## src/rtl/mem_pkg.sv

```systemverilog
// Shared types and the byte-to-bank lane mapping for the dual-bank (even/odd) memory front end.
package mem_pkg;

    typedef enum logic {
        SIZE_BYTE = 1'b0,
        SIZE_WORD = 1'b1
    } req_size_t;

    typedef struct packed {
        logic [15:0] rdata;
        logic        err;
    } rsp_t;

    typedef struct packed {
        logic [14:0] even_addr;
        logic [14:0] odd_addr;
        logic        even_en;
        logic        odd_en;
        logic        swap;
    } lane_map_t;

    typedef struct packed {
        logic      valid;
        req_size_t size;
        logic      swap;
        logic      write;
        logic      err;
    } inflight_t;

    function automatic lane_map_t lane_map(input logic [15:0] addr, input req_size_t size);
        lane_map_t   m;
        logic [14:0] w;
        w      = addr[15:1];
        m      = '0;
        m.swap = addr[0];
        if (size == SIZE_WORD) begin
            m.even_en  = 1'b1;
            m.odd_en   = 1'b1;
            m.odd_addr = w;
            // Unaligned high byte lives in the next even word; 0x7FFF wraps to 0x0000.
            m.even_addr = addr[0] ? w + 15'd1 : w;
        end else if (addr[0]) begin
            m.odd_en   = 1'b1;
            m.odd_addr = w;
        end else begin
            m.even_en   = 1'b1;
            m.even_addr = w;
        end
        return m;
    endfunction

endpackage

```

## src/rtl/rsp_fifo.sv

```systemverilog
// Small synchronous response FIFO; a push and a pop in the same cycle are accepted even when full.
module rsp_fifo #(
    parameter int unsigned DEPTH   = 2,
    parameter type         entry_t = logic
) (
    input  logic                         clk,
    input  logic                         reset,
    input  logic                         push,
    input  entry_t                       push_data,
    input  logic                         pop,
    output entry_t                       head,
    output logic [$clog2(DEPTH+1)-1:0]   count
);

    localparam int unsigned PtrW = (DEPTH > 1) ? $clog2(DEPTH) : 1;
    localparam int unsigned CntW = $clog2(DEPTH + 1);

    entry_t          mem_q [DEPTH];
    entry_t          mem_d [DEPTH];
    logic [PtrW-1:0] wr_ptr_q, wr_ptr_d;
    logic [PtrW-1:0] rd_ptr_q, rd_ptr_d;
    logic [CntW-1:0] count_q, count_d;
    logic            do_push, do_pop;

    function automatic logic [PtrW-1:0] ptr_inc(input logic [PtrW-1:0] p);
        return (p == PtrW'(DEPTH - 1)) ? '0 : p + PtrW'(1);
    endfunction

    always_comb begin
        do_pop   = pop && (count_q != '0);
        do_push  = push && ((count_q != CntW'(DEPTH)) || do_pop);
        mem_d    = mem_q;
        wr_ptr_d = wr_ptr_q;
        rd_ptr_d = rd_ptr_q;
        if (do_push) begin
            mem_d[wr_ptr_q] = push_data;
            wr_ptr_d        = ptr_inc(wr_ptr_q);
        end
        if (do_pop) begin
            rd_ptr_d = ptr_inc(rd_ptr_q);
        end
        count_d = count_q + CntW'(do_push) - CntW'(do_pop);
    end

    always_ff @(posedge clk) begin
        if (reset) begin
            for (int unsigned i = 0; i < DEPTH; i++) begin
                mem_q[i] <= '0;
            end
            wr_ptr_q <= '0;
            rd_ptr_q <= '0;
            count_q  <= '0;
        end else begin
            mem_q    <= mem_d;
            wr_ptr_q <= wr_ptr_d;
            rd_ptr_q <= rd_ptr_d;
            count_q  <= count_d;
        end
    end

    always_comb begin
        head  = (count_q != '0) ? mem_q[rd_ptr_q] : '0;
        count = count_q;
    end

endmodule

```

## src/rtl/mem_access.sv

```systemverilog
// Byte-addressed load/store front end: splits requests onto the even/odd banks, blocks ROM stores,
// reassembles read data one cycle later and returns in-order responses through rsp_fifo.
module mem_access #(
    parameter logic [15:0] ROMBASE = 16'h4000,
    parameter int unsigned DEPTH   = 2
) (
    input  logic        clk,
    input  logic        reset,
    input  logic        req_valid,
    output logic        req_ready,
    input  logic        req_write,
    input  logic        req_word,
    input  logic [15:0] req_addr,
    input  logic [15:0] req_wdata,
    output logic        rsp_valid,
    input  logic        rsp_ready,
    output logic [15:0] rsp_rdata,
    output logic        rsp_err,
    output logic [14:0] read_addr_even,
    output logic [14:0] read_addr_odd,
    input  logic [7:0]  read_data_even,
    input  logic [7:0]  read_data_odd,
    output logic [14:0] write_addr_even,
    output logic [14:0] write_addr_odd,
    output logic [7:0]  write_data_even,
    output logic [7:0]  write_data_odd,
    output logic        write_en_even,
    output logic        write_en_odd
);

    import mem_pkg::*;

    localparam int unsigned CntW = $clog2(DEPTH + 1);
    localparam int unsigned OccW = CntW + 1;

    req_size_t       req_size;
    lane_map_t       lanes;
    logic [15:0]     addr_hi;
    logic            rom_hit;
    logic            accept;
    logic            pop;
    logic [CntW-1:0] count;
    logic [OccW-1:0] occ_next;
    inflight_t       inflight_q, inflight_d;
    rsp_t            push_rsp, head;
    logic [7:0]      lo_byte, hi_byte;

    // The in-flight entry is counted against capacity so it always has a FIFO slot next edge.
    always_comb begin
        rsp_valid = (count != '0);
        rsp_rdata = head.rdata;
        rsp_err   = head.err;
        pop       = rsp_valid && rsp_ready;
        occ_next  = OccW'(count) + OccW'(inflight_q.valid) - OccW'(pop);
        req_ready = !reset && (occ_next < OccW'(DEPTH));
        accept    = req_valid && req_ready;
    end

    always_comb begin
        req_size = req_word ? SIZE_WORD : SIZE_BYTE;
        lanes    = lane_map(req_addr, req_size);
        addr_hi  = req_addr + 16'd1;
        rom_hit  = (req_addr >= ROMBASE) || (req_word && (addr_hi >= ROMBASE));

        read_addr_even  = '0;
        read_addr_odd   = '0;
        write_addr_even = '0;
        write_addr_odd  = '0;
        write_data_even = '0;
        write_data_odd  = '0;
        write_en_even   = 1'b0;
        write_en_odd    = 1'b0;

        if (accept && !req_write) begin
            read_addr_even = lanes.even_addr;
            read_addr_odd  = lanes.odd_addr;
        end
        if (accept && req_write) begin
            write_addr_even = lanes.even_addr;
            write_addr_odd  = lanes.odd_addr;
            if (lanes.even_en) begin
                write_data_even = (req_word && lanes.swap) ? req_wdata[15:8] : req_wdata[7:0];
            end
            if (lanes.odd_en) begin
                write_data_odd = (req_word && !lanes.swap) ? req_wdata[15:8] : req_wdata[7:0];
            end
            write_en_even = lanes.even_en && !rom_hit;
            write_en_odd  = lanes.odd_en && !rom_hit;
        end
    end

    always_comb begin
        inflight_d = '0;
        if (accept) begin
            inflight_d.valid = 1'b1;
            inflight_d.size  = req_size;
            inflight_d.swap  = lanes.swap;
            inflight_d.write = req_write;
            inflight_d.err   = req_write && rom_hit;
        end
    end

    always_ff @(posedge clk) begin
        if (reset) begin
            inflight_q <= '0;
        end else begin
            inflight_q <= inflight_d;
        end
    end

    // Bank data arrives this cycle for the request accepted at the previous edge.
    always_comb begin
        lo_byte  = inflight_q.swap ? read_data_odd : read_data_even;
        hi_byte  = inflight_q.swap ? read_data_even : read_data_odd;
        push_rsp = '0;
        if (inflight_q.write) begin
            push_rsp.err = inflight_q.err;
        end else if (inflight_q.size == SIZE_WORD) begin
            push_rsp.rdata = {hi_byte, lo_byte};
        end else begin
            push_rsp.rdata = {8'h00, lo_byte};
        end
    end

    rsp_fifo #(
        .DEPTH   (DEPTH),
        .entry_t (rsp_t)
    ) u_rsp_fifo (
        .clk       (clk),
        .reset     (reset),
        .push      (inflight_q.valid),
        .push_data (push_rsp),
        .pop       (pop),
        .head      (head),
        .count     (count)
    );

endmodule

```

## config.mk

```make
export PLATFORM = asap7
export DESIGN_NAME = mem_access
export DESIGN_NICKNAME = d
export VERILOG_FILES = /design/src/rtl/mem_pkg.sv /design/src/rtl/rsp_fifo.sv /design/src/rtl/mem_access.sv
export SDC_FILE = /design/constraint.sdc
export NUM_CORES = 1
export LEC_CHECK = 0
export BUFFER_PORTS_ARGS = -buffer_cell BUFx2_ASAP7_75t_R
export CAP_MARGIN = 40
export CORE_ASPECT_RATIO = 2
export CORE_UTILIZATION = 52
export CORNER = TC
export DETAILED_ROUTE_END_ITERATION = 6
export GPL_ROUTABILITY_DRIVEN = 0
export MAX_ROUTING_LAYER = M5
export PLACE_DENSITY = 0.82
export SLEW_MARGIN = 40
export SYNTH_ARGS = -nofsm -noshare
export SYNTH_HDL_FRONTEND = slang
export SYNTH_SLANG_ARGS = --single-unit
```

## constraint.sdc

```tcl
# times in ps, capacitances in fF
create_clock -name clk -period 310 [get_ports clk]
set_input_delay 46.5 -clock clk [delete_from_list [all_inputs] [get_ports clk]]
set_output_delay 46.5 -clock clk [all_outputs]
set_load 2 [all_outputs]
```

==> results of run 1 <==
## registers in the layout, summed over array words and instances, names as in the netlist
register             flops
u_rsp_fifo.mem_q        34
u_rsp_fifo.wr_ptr_q      1
u_rsp_fifo.count         2
u_rsp_fifo.rd_ptr_q      1
inflight_q               5
## logic make-up after synthesis
| group | count (synthesis) | synth area share, % |
|---|---|---|
| compound gates | 160 | 31.0 |
| buf+inv | 105 | 13.5 |
| flops | 43 | 22.6 |
| simple gates | 190 | 32.9 |
## power groups by stage
stage	Sequential, uW	Combinational [uW]	Clock [uW]
detailed placement	189	140	0
floorplan	187	111	0
finish	182	151	134
global route	183	157	139
global placement	189	138	0
CTS	182	148	134
## layer usage
| layer | track usage [%] | vias to the layer above | part of all wire [%] |
|---|---|---|---|
| M1 | - | 2005 | - |
| M6 | - | 0 | 0 |
| M3 | 26.7 | 360 | 55 |
| M4 | 5.04 | 78 | 11 |
| M5 | 4.52 | 0 | 5.2 |
| M7 | - | - | 0 |
| M2 | 18.4 | 2646 | 28 |
## layout by cell type (no fill, tap or decap), types with 3 or more instances in the layout
cell type,netlist,final
AND2x2,72,72
AND3x1,29,29
AND3x2,34,33
AND3x4,1,7
AND4x1,7,7
AO21x1,54,55
AOI211x1,3,3
BUFx2,28,106
BUFx3,6,32
BUFx4,0,5
BUFx6f,10,39
DFFHQNx1,43,43
INVx1,55,55
NAND2x1,25,24
NAND2x2,1,3
NAND3x1,3,3
NOR2x1,4,4
NOR3x1,4,4
OA211x2,53,53
OA21x2,23,23
OAI21x1,20,20
## critical path: cells and delay by family, from the launching register on
family,cells,cell delay [ps]
AO/OA/AOI/OAI,2,59
AND/OR/NAND/NOR,2,76
flip-flops,1,61
buffers and inverters,1,18
## through the flow
step | instances | area, um^2 | setup TNS [ps] | hold WS [ps]
3_3_place_gp | 729 | 66.8 | 0 | 59.0
3_5_place_dp | 729 | 66.8 | 0 | 59.0
2_1_floorplan | 498 | 55.6 | 0 | 42.2
4_1_cts | 745 | 71.7 | -613 | 16.1
5_1_grt | 746 | 72.4 | -1316 | 15.8
6_report | 746 | 72.4 | -558 | 17.5
## how the worst min path moves through the flow
| stage | startpoint | to | slack (ps) | depth (start not counted) |
|---|---|---|---|---|
| 2_1_floorplan | reset | u_rsp_fifo.count[0] | 42 | 1 |
| 3_3_place_gp | u_rsp_fifo.mem_q[17] | u_rsp_fifo.mem_q[17] | 59 | 1 |
| 3_5_place_dp | u_rsp_fifo.mem_q[17] | u_rsp_fifo.mem_q[17] | 59 | 1 |
| 4_1_cts | reset | u_rsp_fifo.mem_q[17] | 16 | 3 |
| 5_1_grt | reset | u_rsp_fifo.mem_q[17] | 16 | 3 |
| 6_report | reset | u_rsp_fifo.count[0] | 17 | 3 |
## final cells by class
type	count	area [um^2]	share of cell area (%)
multi-input combinational	357	36.9	51.0
clock buffer	8	1.22	1.69
timing repair buffer	176	16.1	22.3
sequential	43	12.5	17.3
tap	106	3.09	4.27
inverter	56	2.46	3.40
## what timing repair did
item | CTS | global route
hold buffers | 1 | 0
pin swaps | 7 | 5
cloned | 6 | 1
hold endpoints to repair | 1 | 0
setup endpoints to repair | 95 | 80
setup buffers | 1 | 0
gates resized for setup | 80 | 10
==> impl_metrics.toml, run 1 <==
[synthesis]
yosys_warnings = 1
synth_seq_area_share_pct = 22.6
synth_top_area_share_pct = 22.6
syn_area_um2 = 55.6
yosysMostFrequentCell = "AND2x2"
netlist.top_cell.by_area = "DFFHQNx1"
synthCells = 498
ys_ff_latch = 43
syn_area_per_cell_um2 = 0.112
synthFlopType = "DFFHQNx1"
synth_nets = 552
synth_cell_types = 36
synthTopCellsByArea = "DFFHQNx1 (23%), AND2x2 (11%), OA211x2 (11%)"
ys_top_cells_by_count = "AND2x2 (72), INVx1 (55), AO21x1 (54), OA211x2 (53), DFFHQNx1 (43)"
async_flop_share_pct = 0

[worst_setup_path]
max_stage_delay_ps = 61
slowest_stage = "DFFHQNx1"
ff2ff_path_depth = 5
cp.required_ps = 264
crit_arrival_ps = 276
r2r-start = "u_rsp_fifo.count[0]"
r2r_slack_ps = 34
start_kind = "flop"
path_max_fanout = 13
path_cells = "AO21x1 -> AO21x2 -> AND3x4 -> AND3x2 -> BUFx6f"
worstSetupEndpointType = "output port"
setup.worst_path.class = "flop to output port"
timing.critical_path.from = "u_rsp_fifo.count[0]"
crit_end = "write_addr_odd[6]"
critical_path.reg2reg.endpoint = "u_rsp_fifo.mem_q[24]"

[power]
power.density_mw_per_mm2 = 6450
p_leak_uw = 0.0796
p_sw_uw = 138
power_frac_clock_pct = 28.7
internal-power_uw = 329
pwr-share-seq_pct = 39.0
vdd_drop_max_v = 0.00260
power_frac_comb_pct = 32.4
p_total_uw = 467
swShare_pct = 29.5

[sta]
max-slew-margin-rel_pct = 64.3
fin_skew_ps = 3.49
finalSetupViolations = 78
report.final.hold_viol_count = 0
period_minus_slack_ps = 323
slew_viol_final = 0
rsz0062_at_grt = "true"
worst_slack_ps = -12.7
post-route-period-util_pct = 104
max_freq_mhz = 3100
tightest_slew_ps = 114

[grt]
grt_pass1_wl_um = 2290
grt_max_degree = 38
gr-usage-all-layers_pct = 14.8
grt_pass1_vias = 4804
gr-total-overflow = 0

[detailed_routing]
routed_wl_um = 1510
ant_nets = 0
wire_per_inst_um = 2.03
m3WireLength_um = 836
drt-m2-wl_um = 429
via_per_inst = 6.82
num_vias = 5089
first_pass_iters = 4
route.detailed.drc = 0
drt_iter0_markers = 85
wl_m4_um = 169

[die]
die_w_um = 9.31
num_rows = 53
start_util_pct = 53.7
core_um2 = 104
ios = 151
die_y_um = 16.6
dieArea_um2 = 155

[clock_network]
numCtsBuffers = 5
root_buffer = "BUFx4"
clk_path_buf_depth = 2
clk_pin_slew_ps = 25
numClockSinks = 43
cts_tree = "done"
insertion_delay_ps = 57
h-tree-depth = 2

[hold_path]
hold_path.class = "input pin to flop"

[layout]
antennaDiodeCount = 0
post-route-util_pct = 69.9
fillers = 556
area_delta_synth_final_pct = 30.3
nets = 693
drive_gt1_share_pct = 60.2

[outcome]
violations = "negative setup slack"
outcome = "finished with violations"

[place]
port-buffer-count = 150
dp_slack_ps = 4.24
dp_hpwl_um = 1080

[run]
max_cap_viol_count = 0
No activity file was read; power rests on OpenSTA's default activity.
==> run 2: changes to the inputs <==
Settings changed: ABC_AREA from default to 1, CORE_UTILIZATION 52 to 53, CTS_BUF_LIST from default to BUFx4_ASAP7_75t_R, PLACE_DENSITY 0.82 to 0.84.
==> impl_metrics.toml, run 2 <==
[worst_setup_path]
critical_path.reg2reg.endpoint = "u_rsp_fifo.mem_q[12]"
ff2ff_path_depth = 9
r2r-start = "u_rsp_fifo.count[0]"
start_kind = "flop"
cp.required_ps = 264
crit_arrival_ps = 333
cp_num_buf_inv = 4
critical-path-top-delay-family = "buffers and inverters"
path_max_fanout = 26
worstSetupEndpointType = "output port"
path_cells = "BUFx3 -> AOI21x1 -> INVx2 -> OAI21x1 -> NOR2x2 -> NAND3x2 -> BUFx24 -> NOR2x1 -> BUFx2"
slowest_stage = "DFFHQNx1"
r2r_slack_ps = 28
setup.worst_path.class = "flop to output port"
max_stage_delay_ps = 69

[hold_path]
min_path_cells = 3
min-delay-start = "read_data_odd[5]"
hold_path.class = "input pin to flop"
hold_end = "u_rsp_fifo.mem_q[6]"

[synthesis]
syn_area_um2 = 54.0
ys_ff_latch = 43
synth_cell_types = 25
ys_top_cells_by_count = "NOR2x1 (101), AO21x1 (83), AOI21x1 (55), INVx1 (47), DFFHQNx1 (43)"
yosys_warnings = 1
async_flop_share_pct = 0
synthTopCellsByArea = "DFFHQNx1 (23%), NOR2x1 (16%), AO21x1 (13%)"
synth_nets = 541
netlist.top_cell.by_area = "DFFHQNx1"
yosysMostFrequentCell = "NOR2x1"
synthCells = 487
synthFlopType = "DFFHQNx1"
synth_seq_area_share_pct = 23.2
syn_area_per_cell_um2 = 0.111
synth_top_area_share_pct = 23.2

[sta]
finalSetupViolations = 78
report.final.hold_viol_count = 0
worst_slack_ps = -69.9
rsz0062_at_grt = "true"
period_minus_slack_ps = 380
max_freq_mhz = 2630
max-slew-margin-rel_pct = 56.8
slew_viol_final = 0
post-route-period-util_pct = 123
fin_skew_ps = 3.20
tightest_slew_ps = 138

[die]
dieArea_um2 = 149
die_y_um = 16.3
start_util_pct = 54.4
core_um2 = 99.3
ios = 151
die_w_um = 9.14
num_rows = 52

[grt]
grt_max_degree = 35
grt_pass1_vias = 4989
grt_pass1_wl_um = 2300
gr-total-overflow = 0
gr-usage-all-layers_pct = 15.7

[power]
vdd_drop_max_v = 0.00179
power_frac_comb_pct = 36.9
p_leak_uw = 0.0711
power.density_mw_per_mm2 = 5910
swShare_pct = 36.6
p_sw_uw = 158
internal-power_uw = 274
p_total_uw = 432
power_frac_clock_pct = 21.1
pwr-share-seq_pct = 42.0

[detailed_routing]
wire_per_inst_um = 2.06
route.detailed.drc = 0
routed_wl_um = 1540
drt_iter0_markers = 35
ant_nets = 0
via_per_inst = 6.59
first_pass_iters = 4
num_vias = 4933

[layout]
mostFrequentLayoutCell = "BUFx2"
fin_area_um2 = 73.0
fillers = 502
drive_gt1_share_pct = 37.2
post-route-util_pct = 73.5
largest_register_ffs = 34
area_delta_synth_final_pct = 35.1
nets = 698
antennaDiodeCount = 0
regMostFlops = "u_rsp_fifo.mem_q"
stdcell_count = 749
final_cell_mix = "BUFx2 (96), AO21x1 (83), NOR2x1 (81), BUFx3 (62), AOI21x1 (55)"

[outcome]
violations = "negative setup slack"
outcome = "finished with violations"

[clock_network]
root_buffer = "BUFx4"
numClockSinks = 43
h-tree-depth = 2
numCtsBuffers = 5
cts_tree = "done"
holdBufCountCts = 0
clk_pin_slew_ps = 26
clk_path_buf_depth = 2
insertion_delay_ps = 57

[place]
port-buffer-count = 150
placed_cells = 727
dp_hpwl_um = 1180
postPlaceCellArea_um2 = 67.2

[run]
max_cap_viol_count = 0
run 2: tightest hold or removal path, cell delays in order:
cell	delay, ps
BUFx2	17
OAI21x1	15
AOI21x1	8
run 2: metrics by stage:
step / setup WS (ps) / hold slack, ps / TNS, ps
final: -69.9 / 13.2 / -4994
after global routing: -78.4 / 12.6 / -5794
after CTS: -66.2 / 11.8 / -4783
after detailed placement: -3.99 / 52.0 / -72.1
after global placement: 2.97 / 51.7 / 0
after floorplan: 26.0 / 50.4 / 0
run 2: worst max-delay path by stage:
stage / depth (start not counted) / end / start
floorplan: 8 / read_addr_even[0] / u_rsp_fifo.count[0]
global placement: 9 / write_addr_odd[5] / u_rsp_fifo.count[0]
detailed placement: 9 / write_addr_even[5] / u_rsp_fifo.count[0]
CTS: 10 / write_addr_even[14] / u_rsp_fifo.count[0]
global route: 9 / read_addr_even[11] / u_rsp_fifo.count[0]
finish: 9 / write_addr_odd[11] / u_rsp_fifo.count[0]
run 2: power by group through the flow:
stage	Combinational, uW	Sequential, uW	Clock, uW
6_report	159	181	91.0
5_1_grt	165	182	96.6
4_1_cts	152	181	91.5
3_5_place_dp	143	188	0
3_3_place_gp	142	188	0
2_1_floorplan	105	188	0
run 2: kinds of logic after synthesis:
logic type,Yosys count,share of synthesized area [%]
compound gates,187,36.4
simple gates,173,30.5
buf+inv,84,9.85
flops,43,23.2
run 2: layout make-up:
class                           instances  area, um^2  area share (%)
Multi-Input combinational cell        360        37.4            51.1
Timing Repair Buffer                  185        17.2            23.5
Sequential cell                        43        12.5            17.2
Tap cell                              104        3.03            4.15
Inverter                               49        2.19            2.99
Clock buffer                            5       0.510           0.699
Clock inverter                          3       0.233           0.319
run 2: metal layers:
metal	routed length (um)	vias up	global-route usage, %
M1	-	1923	-
M2	430	2586	18.9
M3	900	328	30.2
M4	111	96	2.40
M5	102	0	5.95
M6	0	0	-
M7	0	-	-
run 2: repair_timing:
item,CTS,global route
setup buffers,5,5
pin swaps,0,1
endpoints found under the setup margin,78,95
resized for setup,83,26
gates cloned,3,1
==> run 3: changes to the inputs <==
==> constraint.sdc (replaced) <==
# times in ps, capacitances in fF
create_clock -name clk -period 420 [get_ports clk]
set_input_delay 63 -clock clk [delete_from_list [all_inputs] [get_ports clk]]
set_output_delay 63 -clock clk [all_outputs]
set_load 0.5 [all_outputs]
==> impl_metrics.toml, run 3 (same netlist as run 2, synthesis figures left out) <==
[worst_setup_path]
critical_path.reg2reg.endpoint = "u_rsp_fifo.mem_q[23]"
r2r-start = "u_rsp_fifo.count[0]"
start_kind = "flop"
setup.worst_path.class = "flop to output port"
worstSetupEndpointType = "output port"
path_max_fanout = 30
r2r_slack_ps = 133
ff2ff_path_depth = 7
crit_arrival_ps = 347
cp.required_ps = 357
timing.critical_path.from = "u_rsp_fifo.count[0]"
crit_end = "read_addr_even[9]"

[grt]
gr-total-overflow = 0
grt_max_degree = 51
gr-usage-all-layers_pct = 15.0
grt_pass1_vias = 4747
grt_pass1_wl_um = 2220

[sta]
tightest_slew_ps = 174
post-route-period-util_pct = 97.6
max-slew-margin-rel_pct = 45.7
slew_viol_final = 0
worst_slack_ps = 9.88
report.final.hold_viol_count = 0
period_minus_slack_ps = 410
finalSetupViolations = 0
max_freq_mhz = 2440
fin_skew_ps = 3.25

[layout]
drive_gt1_share_pct = 31.3
regMostFlops = "u_rsp_fifo.mem_q"
fillers = 580
antennaDiodeCount = 0
area_delta_synth_final_pct = 23.7
post-route-util_pct = 67.3
fin_area_um2 = 66.8
mostFrequentLayoutCell = "BUFx2"
nets = 673
largest_register_ffs = 34
final_cell_mix = "BUFx2 (150), NOR2x1 (101), AO21x1 (83), AOI21x1 (55), INVx1 (47)"

[clock_network]
numClockSinks = 43
cts_tree = "done"
insertion_delay_ps = 58
clk_pin_slew_ps = 27
root_buffer = "BUFx4"
h-tree-depth = 2
cts_setup_buffers = 0
clk_path_buf_depth = 2
holdBufCountCts = 0
numCtsBuffers = 5

[detailed_routing]
m3WireLength_um = 831
wire_per_inst_um = 1.97
num_vias = 4750
wl_m4_um = 94
route.detailed.drc = 0
first_pass_iters = 3
via_per_inst = 6.56
drt_iter0_markers = 47
routed_wl_um = 1420
ant_nets = 0
drt-m2-wl_um = 412

[power]
p_total_uw = 304
p_leak_uw = 0.0564
power.density_mw_per_mm2 = 4550
vdd_drop_max_v = 0.00158

[place]
dp_hpwl_um = 1160
port-buffer-count = 150
dp_slack_ps = 58.6
postPlaceCellArea_um2 = 65.9

[die]
ios = 151
die_w_um = 9.14
start_util_pct = 54.4
dieArea_um2 = 149
num_rows = 52
die_y_um = 16.3
core_um2 = 99.3

[hold_path]
hold_path.class = "input pin to flop"

[outcome]
outcome = "finished clean"

[run]
max_cap_viol_count = 0
run 3: worst min path at each step:
stage	start	endpoint	slack [ps]	cells after the start
2_1_floorplan	u_rsp_fifo.mem_q[13]	u_rsp_fifo.mem_q[13]	50	1
3_3_place_gp	u_rsp_fifo.mem_q[13]	u_rsp_fifo.mem_q[13]	52	1
3_5_place_dp	u_rsp_fifo.mem_q[13]	u_rsp_fifo.mem_q[13]	53	1
4_1_cts	read_data_odd[5]	u_rsp_fifo.mem_q[6]	29	3
5_1_grt	read_data_odd[5]	u_rsp_fifo.mem_q[6]	30	3
6_report	read_data_odd[5]	u_rsp_fifo.mem_q[6]	31	3
run 3: metal layers:
layer	global-route usage (%)	vias up	share of wire [%]
M4	2.15	96	6.6
M1	-	1873	-
M2	18.8	2442	29
M3	29.0	339	58
M5	4.78	0	6.0
M7	-	-	0
M6	-	0	0
run 3: stage by stage:
| step | hold WS [ps] | setup TNS [ps] | std cells |
|---|---|---|---|
| floorplan | 50.4 | 0 | 487 |
| global placement | 51.9 | 0 | 716 |
| detailed placement | 52.7 | 0 | 716 |
| CTS | 28.7 | 0 | 724 |
| global route | 29.7 | -0.0588 | 724 |
| finish | 30.5 | 0 | 724 |
run 3: where the power goes:
group | switching, uW | internal (uW)
clock | 44.7 | 25.7
sequential | 4.84 | 129
combinational | 60.0 | 39.3
total | 110 | 194
run 3: area by class of cell:
type                    instances  area (um^2)  share of cell area [%]
clock buffers                   5        0.510                   0.764
repair buffers                160         12.1                    18.1
flip-flops and latches         43         12.5                    18.8
inverters                      49         2.17                    3.25
clock inverters                 3        0.292                   0.436
well taps                     104         3.03                    4.54
multi-input cells             360         36.2                    54.1
run 3: repair_timing:
item | 4_1_cts | 5_1_grt
resized for setup | 1 | 4
pin swaps | 0 | 1
gates cloned | 0 | 0
setup endpoints to repair | 9 | 62
run 3: worst max-delay path, cell delays in order, from the launching register on:
cell and delay (ps):
DFFHQNx1 73, INVx2 13, NOR2x1 17, AOI21x1 21, OAI21x1 24, NOR2x2 26
NAND3x1 20, BUFx10 31, NOR2x1 19, BUFx2 23
